### src/rtl/mem_dot_engine_if.sv
// Bundle of the job-request, memory-port and result-handshake signals of the dot-product engine.
// The engine sits on the slave side; the host/memory/consumer side drives the master modport.
interface mem_dot_engine_if #(
    parameter int ADDR_W = 6,
    parameter int DATA_W = 32,
    parameter int ACC_W  = 64
);
    logic              start;
    logic [ADDR_W-1:0] base_a;
    logic [ADDR_W-1:0] base_b;
    logic [ADDR_W-1:0] len;
    logic [ADDR_W-1:0] mem_addr;
    logic              mem_en;
    logic              mem_hold;
    logic [DATA_W-1:0] mem_rdata;
    logic              busy;
    logic [ACC_W-1:0]  result;
    logic              res_valid;
    logic              res_ready;

    modport master (
        output start, base_a, base_b, len, mem_rdata, res_ready,
        input  mem_addr, mem_en, mem_hold, busy, result, res_valid
    );

    modport slave (
        input  start, base_a, base_b, len, mem_rdata, res_ready,
        output mem_addr, mem_en, mem_hold, busy, result, res_valid
    );
endinterface

### src/rtl/mem_dot_engine.sv
// Reads two signed vectors from a 64x32 async-read memory, accumulates their dot product
// and offers the 64-bit result over a valid/ready handshake, freezing memory writes while busy.
module mem_dot_engine #(
    parameter int ADDR_W = 6,
    parameter int DATA_W = 32,
    parameter int ACC_W  = 64
) (
    input  logic            clka,
    input  logic            rst_n,
    mem_dot_engine_if.slave bus
);
    typedef enum logic [1:0] {
        IDLE    = 2'd0,
        FETCH_A = 2'd1,
        FETCH_B = 2'd2,
        DONE    = 2'd3
    } state_t;

    state_t            state_reg, state_next;
    logic [ADDR_W-1:0] base_a_reg, base_a_next;
    logic [ADDR_W-1:0] base_b_reg, base_b_next;
    logic [ADDR_W-1:0] len_reg, len_next;
    logic [ADDR_W-1:0] idx_reg, idx_next;
    logic [ADDR_W-1:0] addr_reg, addr_next;
    logic [DATA_W-1:0] op_a_reg, op_a_next;
    logic [ACC_W-1:0]  acc_reg, acc_next;
    logic [ACC_W-1:0]  result_reg, result_next;

    logic [ADDR_W-1:0] idx_inc;
    logic [ACC_W-1:0]  op_a_ext;
    logic [ACC_W-1:0]  op_b_ext;
    logic [ACC_W-1:0]  prod;
    logic [ACC_W-1:0]  acc_sum;

    // Sign-extend both operands to the accumulator width; the low ACC_W bits of the
    // unsigned product of the extended values equal the signed product.
    assign op_a_ext = {{(ACC_W-DATA_W){op_a_reg[DATA_W-1]}}, op_a_reg};
    assign op_b_ext = {{(ACC_W-DATA_W){bus.mem_rdata[DATA_W-1]}}, bus.mem_rdata};
    assign prod     = op_a_ext * op_b_ext;
    assign acc_sum  = acc_reg + prod;
    assign idx_inc  = idx_reg + ADDR_W'(1);

    always_ff @(posedge clka or negedge rst_n) begin
        if (!rst_n) begin
            state_reg  <= IDLE;
            base_a_reg <= '0;
            base_b_reg <= '0;
            len_reg    <= '0;
            idx_reg    <= '0;
            addr_reg   <= '0;
            op_a_reg   <= '0;
            acc_reg    <= '0;
            result_reg <= '0;
        end else begin
            state_reg  <= state_next;
            base_a_reg <= base_a_next;
            base_b_reg <= base_b_next;
            len_reg    <= len_next;
            idx_reg    <= idx_next;
            addr_reg   <= addr_next;
            op_a_reg   <= op_a_next;
            acc_reg    <= acc_next;
            result_reg <= result_next;
        end
    end

    always_comb begin
        state_next  = state_reg;
        base_a_next = base_a_reg;
        base_b_next = base_b_reg;
        len_next    = len_reg;
        idx_next    = idx_reg;
        addr_next   = addr_reg;
        op_a_next   = op_a_reg;
        acc_next    = acc_reg;
        result_next = result_reg;

        case (state_reg)
            IDLE: begin
                if (bus.start) begin
                    base_a_next = bus.base_a;
                    base_b_next = bus.base_b;
                    len_next    = bus.len;
                    idx_next    = '0;
                    acc_next    = '0;
                    if (bus.len == '0) begin
                        state_next  = DONE;
                        result_next = '0;
                    end else begin
                        state_next = FETCH_A;
                        addr_next  = bus.base_a;
                    end
                end
            end
            FETCH_A: begin
                op_a_next  = bus.mem_rdata;
                addr_next  = base_b_reg + idx_reg;
                state_next = FETCH_B;
            end
            FETCH_B: begin
                acc_next = acc_sum;
                idx_next = idx_inc;
                if (idx_inc == len_reg) begin
                    state_next  = DONE;
                    result_next = acc_sum;
                end else begin
                    state_next = FETCH_A;
                    addr_next  = base_a_reg + idx_inc;
                end
            end
            DONE: begin
                if (bus.res_ready) begin
                    state_next = IDLE;
                end
            end
            default: state_next = IDLE;
        endcase
    end

    assign bus.mem_addr  = addr_reg;
    assign bus.mem_en    = (state_reg == FETCH_A) || (state_reg == FETCH_B);
    assign bus.mem_hold  = (state_reg != IDLE);
    assign bus.busy      = (state_reg != IDLE);
    assign bus.res_valid = (state_reg == DONE);
    assign bus.result    = result_reg;
endmodule

### src/flat_wrapper.sv
// flat-port wrapper written by rule: the top's interface ports become plain ports
module mem_dot_engine_flat 
#(
    parameter int ADDR_W = 6,
    parameter int DATA_W = 32,
    parameter int ACC_W  = 64
)
  (clka, rst_n, bus_start, bus_base_a, bus_base_b, bus_len, bus_mem_rdata, bus_res_ready, bus_mem_addr, bus_mem_en, bus_mem_hold, bus_busy, bus_result, bus_res_valid);
  mem_dot_engine_if #(.ADDR_W(ADDR_W), .DATA_W(DATA_W), .ACC_W(ACC_W)) bus_i ();
  input  logic clka;
  input  logic rst_n;
  input wire logic [$bits(bus_i.start)-1:0] bus_start;
  input wire logic [$bits(bus_i.base_a)-1:0] bus_base_a;
  input wire logic [$bits(bus_i.base_b)-1:0] bus_base_b;
  input wire logic [$bits(bus_i.len)-1:0] bus_len;
  input wire logic [$bits(bus_i.mem_rdata)-1:0] bus_mem_rdata;
  input wire logic [$bits(bus_i.res_ready)-1:0] bus_res_ready;
  output wire logic [$bits(bus_i.mem_addr)-1:0] bus_mem_addr;
  output wire logic [$bits(bus_i.mem_en)-1:0] bus_mem_en;
  output wire logic [$bits(bus_i.mem_hold)-1:0] bus_mem_hold;
  output wire logic [$bits(bus_i.busy)-1:0] bus_busy;
  output wire logic [$bits(bus_i.result)-1:0] bus_result;
  output wire logic [$bits(bus_i.res_valid)-1:0] bus_res_valid;
  assign bus_i.start = bus_start;
  assign bus_i.base_a = bus_base_a;
  assign bus_i.base_b = bus_base_b;
  assign bus_i.len = bus_len;
  assign bus_i.mem_rdata = bus_mem_rdata;
  assign bus_i.res_ready = bus_res_ready;
  assign bus_mem_addr = bus_i.mem_addr;
  assign bus_mem_en = bus_i.mem_en;
  assign bus_mem_hold = bus_i.mem_hold;
  assign bus_busy = bus_i.busy;
  assign bus_result = bus_i.result;
  assign bus_res_valid = bus_i.res_valid;
  mem_dot_engine #(.ADDR_W(ADDR_W), .DATA_W(DATA_W), .ACC_W(ACC_W)) u_core (.clka(clka), .rst_n(rst_n), .bus(bus_i));
endmodule
### config.mk
export PLATFORM = asap7
export DESIGN_NAME = mem_dot_engine_flat
export DESIGN_NICKNAME = d
export VERILOG_FILES = /design/src/rtl/mem_dot_engine_if.sv /design/src/rtl/mem_dot_engine.sv /design/src/flat_wrapper.sv
export SDC_FILE = /design/constraint.sdc
export NUM_CORES = 2
export LEC_CHECK = 0
export BUFFER_PORTS_ARGS = -buffer_cell BUFx3_ASAP7_75t_R
export CAP_MARGIN = 20
export CORE_MARGIN = 1.2
export CORE_UTILIZATION = 60
export CORNER = BC
export CTS_CLUSTER_SIZE = 10
export DETAILED_ROUTE_END_ITERATION = 16
export PLACE_DENSITY = 0.87
export SYNTH_ARGS = -nofsm -noshare
export SYNTH_HDL_FRONTEND = slang
export SYNTH_SLANG_ARGS = --single-unit
### constraint.sdc
# times in ps, capacitances in fF
create_clock -name clka -period 1030 [get_ports clka]
set_input_delay 103 -clock clka [delete_from_list [all_inputs] [get_ports clka]]
set_output_delay 103 -clock clka [all_outputs]
set_load 1 [all_outputs]
# Word-level counts from Yosys, hierarchy flattened
# Index checks and enable logic that the tools add are counted.
# classes
multipliers	1
mux	17
eq_ne	10
addsub	4
reduce_logical	11
# op_table
cell	n
$mux W64	4
$pmux W64 S2	2
$add A64 B64 Y64	1
$mul A32 B32 Y64	1
$mux W6	4
$pmux W6 S3	1
$add A6 B6 Y6	2
$pmux W6 S2	1
$mux W2	4
$ne A2 B2 Y1 const B	4
$pmux W2 S4	1
$reduce_and A4 Y1	2
$add A6 B1 Y6 const B	1
$eq A6 B6 Y1	1
$logic_not A6 Y1	1
$reduce_and A2 Y1	3
$eq A2 B2 Y1 const B	2
$ne A2 B1 Y1 const B	2
$reduce_bool A2 Y1	2
$reduce_bool A3 Y1	1
$eq A2 B1 Y1 const B	1
$logic_not A2 Y1	1
$logic_or A1 B1 Y1	1
# totals
wordCells	52
regBits	192
out_inout_bits	74

# Depth between registers and ports, before layout
# logic_depth
ltp_word	4
mapped_depth	35
ltp_nobuf	29

# Least setup slack after synthesis
# No wires, ideal clock.
# synth_path
path_kind	register -> register
startpoint	register u_core.op_a_reg[31]
endpoint	register u_core.acc_reg[56]
path_stages_with_launch	36
arrival_time_ps	844.0
setup_slack_ps	170.2
setup_ps	15.8
path_cell_list	DFFASRHQNx1 INVx1 BUFx2 BUFx2 BUFx2 BUFx2 NAND2x1 FAx1 INVx1 OA211x2 BUFx2 XNOR2x2 BUFx2 XNOR2x2 FAx1 INVx1 FAx1 INVx1 FAx1 INVx1 FAx1 INVx1 FAx1 INVx1 FAx1 XOR2x2 AND2x2 INVx1 OA21x2 AND4x1 AO22x1 OA21x2 OAI21x1 AO221x1 XNOR2x2 OAI22x1
# synth_via
elab_chain_cells	3
# synth_lines
element	line	text
from (decl)	mem_dot_engine.sv:25	logic [DATA_W-1:0] op_a_reg, op_a_next;
from (signal assigned)	mem_dot_engine.sv:61	op_a_reg <= op_a_next;
$mul A32 B32 Y64	mem_dot_engine.sv:39	assign prod = op_a_ext * op_b_ext;
$add A64 B64 Y64	mem_dot_engine.sv:40	assign acc_sum = acc_reg + prod;
$pmux W64 S2	mem_dot_engine.sv:78	case (state_reg)
to (signal assigned)	mem_dot_engine.sv:62	acc_reg <= acc_next;
to (decl)	mem_dot_engine.sv:26	logic [ACC_W-1:0] acc_reg, acc_next;
# No other way between the ends.
# A chain may end at the register's enable or synchronous reset.

# Worst setup path in the final report
# layout_path
startpoint	register u_core.op_a_reg[31]
endpoint	register u_core.result_reg[61], in the netlist u_core.bus.result[61]
# layout_via
elab_chain_cells	4
# layout_lines
element	line	text
$mul A32 B32 Y64	mem_dot_engine.sv:39	
$add A64 B64 Y64	mem_dot_engine.sv:40	
$mux W64	mem_dot_engine.sv:103	if (idx_inc == len_reg) begin
$pmux W64 S2	mem_dot_engine.sv:78	
to (signal assigned)	mem_dot_engine.sv:63	result_reg <= result_next;
to (decl)	mem_dot_engine.sv:27	logic [ACC_W-1:0] result_reg, result_next;
# No other way between the ends. The select of a mux whose other input is x is not followed.

==> impl_metrics.tcl <==
set metrics [dict create \
    via_per_inst 7.19 \
    clk_pin_slew_ps 16 \
    multi_input_area_um2 494 \
    ys_top_cells_by_area "FAx1 (33%), AND2x2 (13%), INVx1 (12%)" \
    period_share_pct 88.6 \
    rsz0062_at_grt "no" \
    ys_ff_latch 192 \
    place_hpwl_um 12200 \
    tritoncts "built" \
    yosysTopAreaCellShare_pct 33.1 \
    max_clock_freq_mhz 1100 \
    synth.most_common_cell "INVx1" \
    avgSynthCellArea_um2 0.111 \
    hold_viol_final 0 \
    critPathLaunchType "flip-flop" \
    clkLatencyLatePin_ps 74 \
    initial_utilization_pct 60.6 \
    ant_nets 0 \
    synth-main-ff-cell "DFFASRHQNx1" \
    relSlewSlack_pct -8.62 \
    postCtsSetupRepairBufs 0 \
    gr-usage-m2_pct 29.2 \
    post_synth_num_cell_types 45 \
    worstHoldPathType "reg2reg" \
    grt_pass1_wl_um 24500 \
    wl_um 15200 \
    firstDrtPassIters 6 \
    synthArstFlopShare_pct 100 \
    grt.busiest_layer "M3" \
    cts_resized 0 \
    cpMaxStageDelayCell "DFFASRHQNx1" \
    outcome "finished, violations left" \
    first_global_vias 47343 \
    cts.sinks 192 \
    post_drt_wl_per_cell_um 2.35 \
    drc 0 \
    cts-root-buf "BUFx8" \
    slew_viol_final 41 \
    worstPathArrival_ps 965 \
    syn_to_final_growth_pct 2.96 \
    m4_usage_pct 3.73 \
    cts_buffers 17 \
    drtIter0Drc 1316 \
    coreArea_um2 1110 \
    dieArea_um2 1290 \
    grtUsageTotal_pct 14.6 \
    netlist_area_um2 674 \
    die_height_um 35.9 \
    use_m3_pct 33.9 \
    overflow 0 \
    gp_congestion 0.635 \
    fin_crit_ps 913 \
    syn_inst 6069 \
    die_x_um 35.9 \
    path_class "reg2reg" \
    tightest_slew_ps 348 \
    drv_cap 0 \
    port_buffers 127 \
    critPathCaptureType "flip-flop" \
    grt_max_degree 97 \
    setup_viol 0 \
    final_nets 7292 \
    core.rowCount 123 \
    fillers 4831 \
    required_ps 1082 \
    drive_gt1_share_pct 31.4 \
    synth.top_cells.by_count "INVx1 (1914), FAx1 (1093), AND2x2 (985)" \
    setup_tns_ps 0 \
    clock_skew_ps 16.8 \
    vias 46508 \
    htreeDepth 4 \
    clockBufferDepth 2 \
    ys_seq_area_share_pct 10.8 \
    final-seq-area_um2 72.8 \
    slowest_delay_ps 81 \
    synth_warnings 1 \
    num_antenna_cells 0 \
    holdBufCountCts 0 \
    yosys.area.top_type "FAx1" \
    failed_checks "slew limit" \
    cp_max_fo 68 \
    ios 128 \
]
area by class of cell:
cell class,count,area share [%]
Tie cell,192,1.21
Clock inverter,14,0.588
Multi-Input combinational cell,3646,71.2
Tap cell,308,1.29
Clock buffer,18,0.798
Sequential cell,192,10.5
Inverter,1916,12.1
Timing Repair Buffer,180,2.35
critical path, delay by kind of cell, from the launching register on:
family                   cells  cell delay, ps
flip-flops                   1              81
XOR/XNOR                     4             143
buffers and inverters        7             171
AO/OA/AOI/OAI                5              86
AND/OR/NAND/NOR              2              90
adder cells (fa/ha/maj)      7             274
path summary, 6_finish.rpt:
| kind | start | to | slack, ps | depth (start not counted) |
|---|---|---|---|---|
| max in group asynchronous | rst_n | u_core.bus.result[16]$_DFFE_PN0P_ | 747 | 2 |
| hold reg to reg | u_core.bus.result[11]$_DFFE_PN0P_ | u_core.bus.result[11]$_DFFE_PN0P_ | 38 | 1 |
| setup reg to reg | u_core.op_a_reg[31]$_DFFE_PN0P_ | u_core.bus.result[61]$_DFFE_PN0P_ | 117 | 25 |
| min in group asynchronous | rst_n | u_core.acc_reg[61]$_DFFE_PN0P_ | 47 | 1 |
| hold / removal | u_core.bus.result[11]$_DFFE_PN0P_ | u_core.bus.result[11]$_DFFE_PN0P_ | 38 | 1 |
| setup / recovery | u_core.op_a_reg[31]$_DFFE_PN0P_ | u_core.bus.result[61]$_DFFE_PN0P_ | 117 | 25 |
metal layers:
layer  up-vias  part of all wire [%]  wire (µm)
M7           -                 0.092         14
M6           4                  0.11         17
M5          10                   4.3        652
M4         516                    16       2380
M3        4438                    57       8630
M2       26788                    23       3510
M1       14752                     -          -
cell families after synthesis:
group                      share of synthesized area (%)
AOI/OAI and AO/OA                                   7.74
xor gates and xnor gates                            10.6
adders and majority gates                           34.9
buffers and inverters                               15.9
DFF                                                 10.8
other                                            0.00649
and+or+nand+nor                                     20.1
through the flow:
stage                     area, µm²  util (%)  cells  setup WS, ps  hold slack, ps
after global placement          684      61.5   6432           124            38.0
after CTS                       694      62.4   6465           143            27.0
after detailed placement        684      61.5   6433           116            38.1
after floorplan                 683         -   6260           170            36.9
final                           694      62.4   6466           117            37.8
after global routing            694      62.4   6466          96.8            35.6
cells in the final DEF (no fill, tap or decap), types with 3 or more instances in the layout:
master	netlist	final
NAND3x1	3	3
AOI21x1	17	17
AO21x2	19	19
BUFx3	2	174
XOR2x2	200	200
INVx1	1914	1914
AND4x1	7	7
DFFASRHQNx1	192	192
TIEHIx1	1	192
BUFx6f	3	3
OR3x1	43	43
CKINVDCx6p67	0	4
NAND2x1	167	167
BUFx16f	0	16
OAI22x1	35	35
CKINVDCx10	0	3
OAI21x1	58	58
OR2x2	64	64
OA21x2	85	85
OR4x1	10	10
AND3x1	80	80
AO22x1	5	5
AO21x1	147	147
AO32x1	73	73
XNOR2x1	6	6
AND5x1	3	3
AND2x2	985	985
OA211x2	24	24
NOR2x1	166	166
NOR3x1	3	3
AO221x1	6	6
MAJx2	93	93
XNOR2x2	237	237
OA22x2	5	5
FAx1	1093	1093
Power is left out: the tool's default activity adds up to more than one toggle a clock period on the data nets, which glitch-free logic cannot reach.
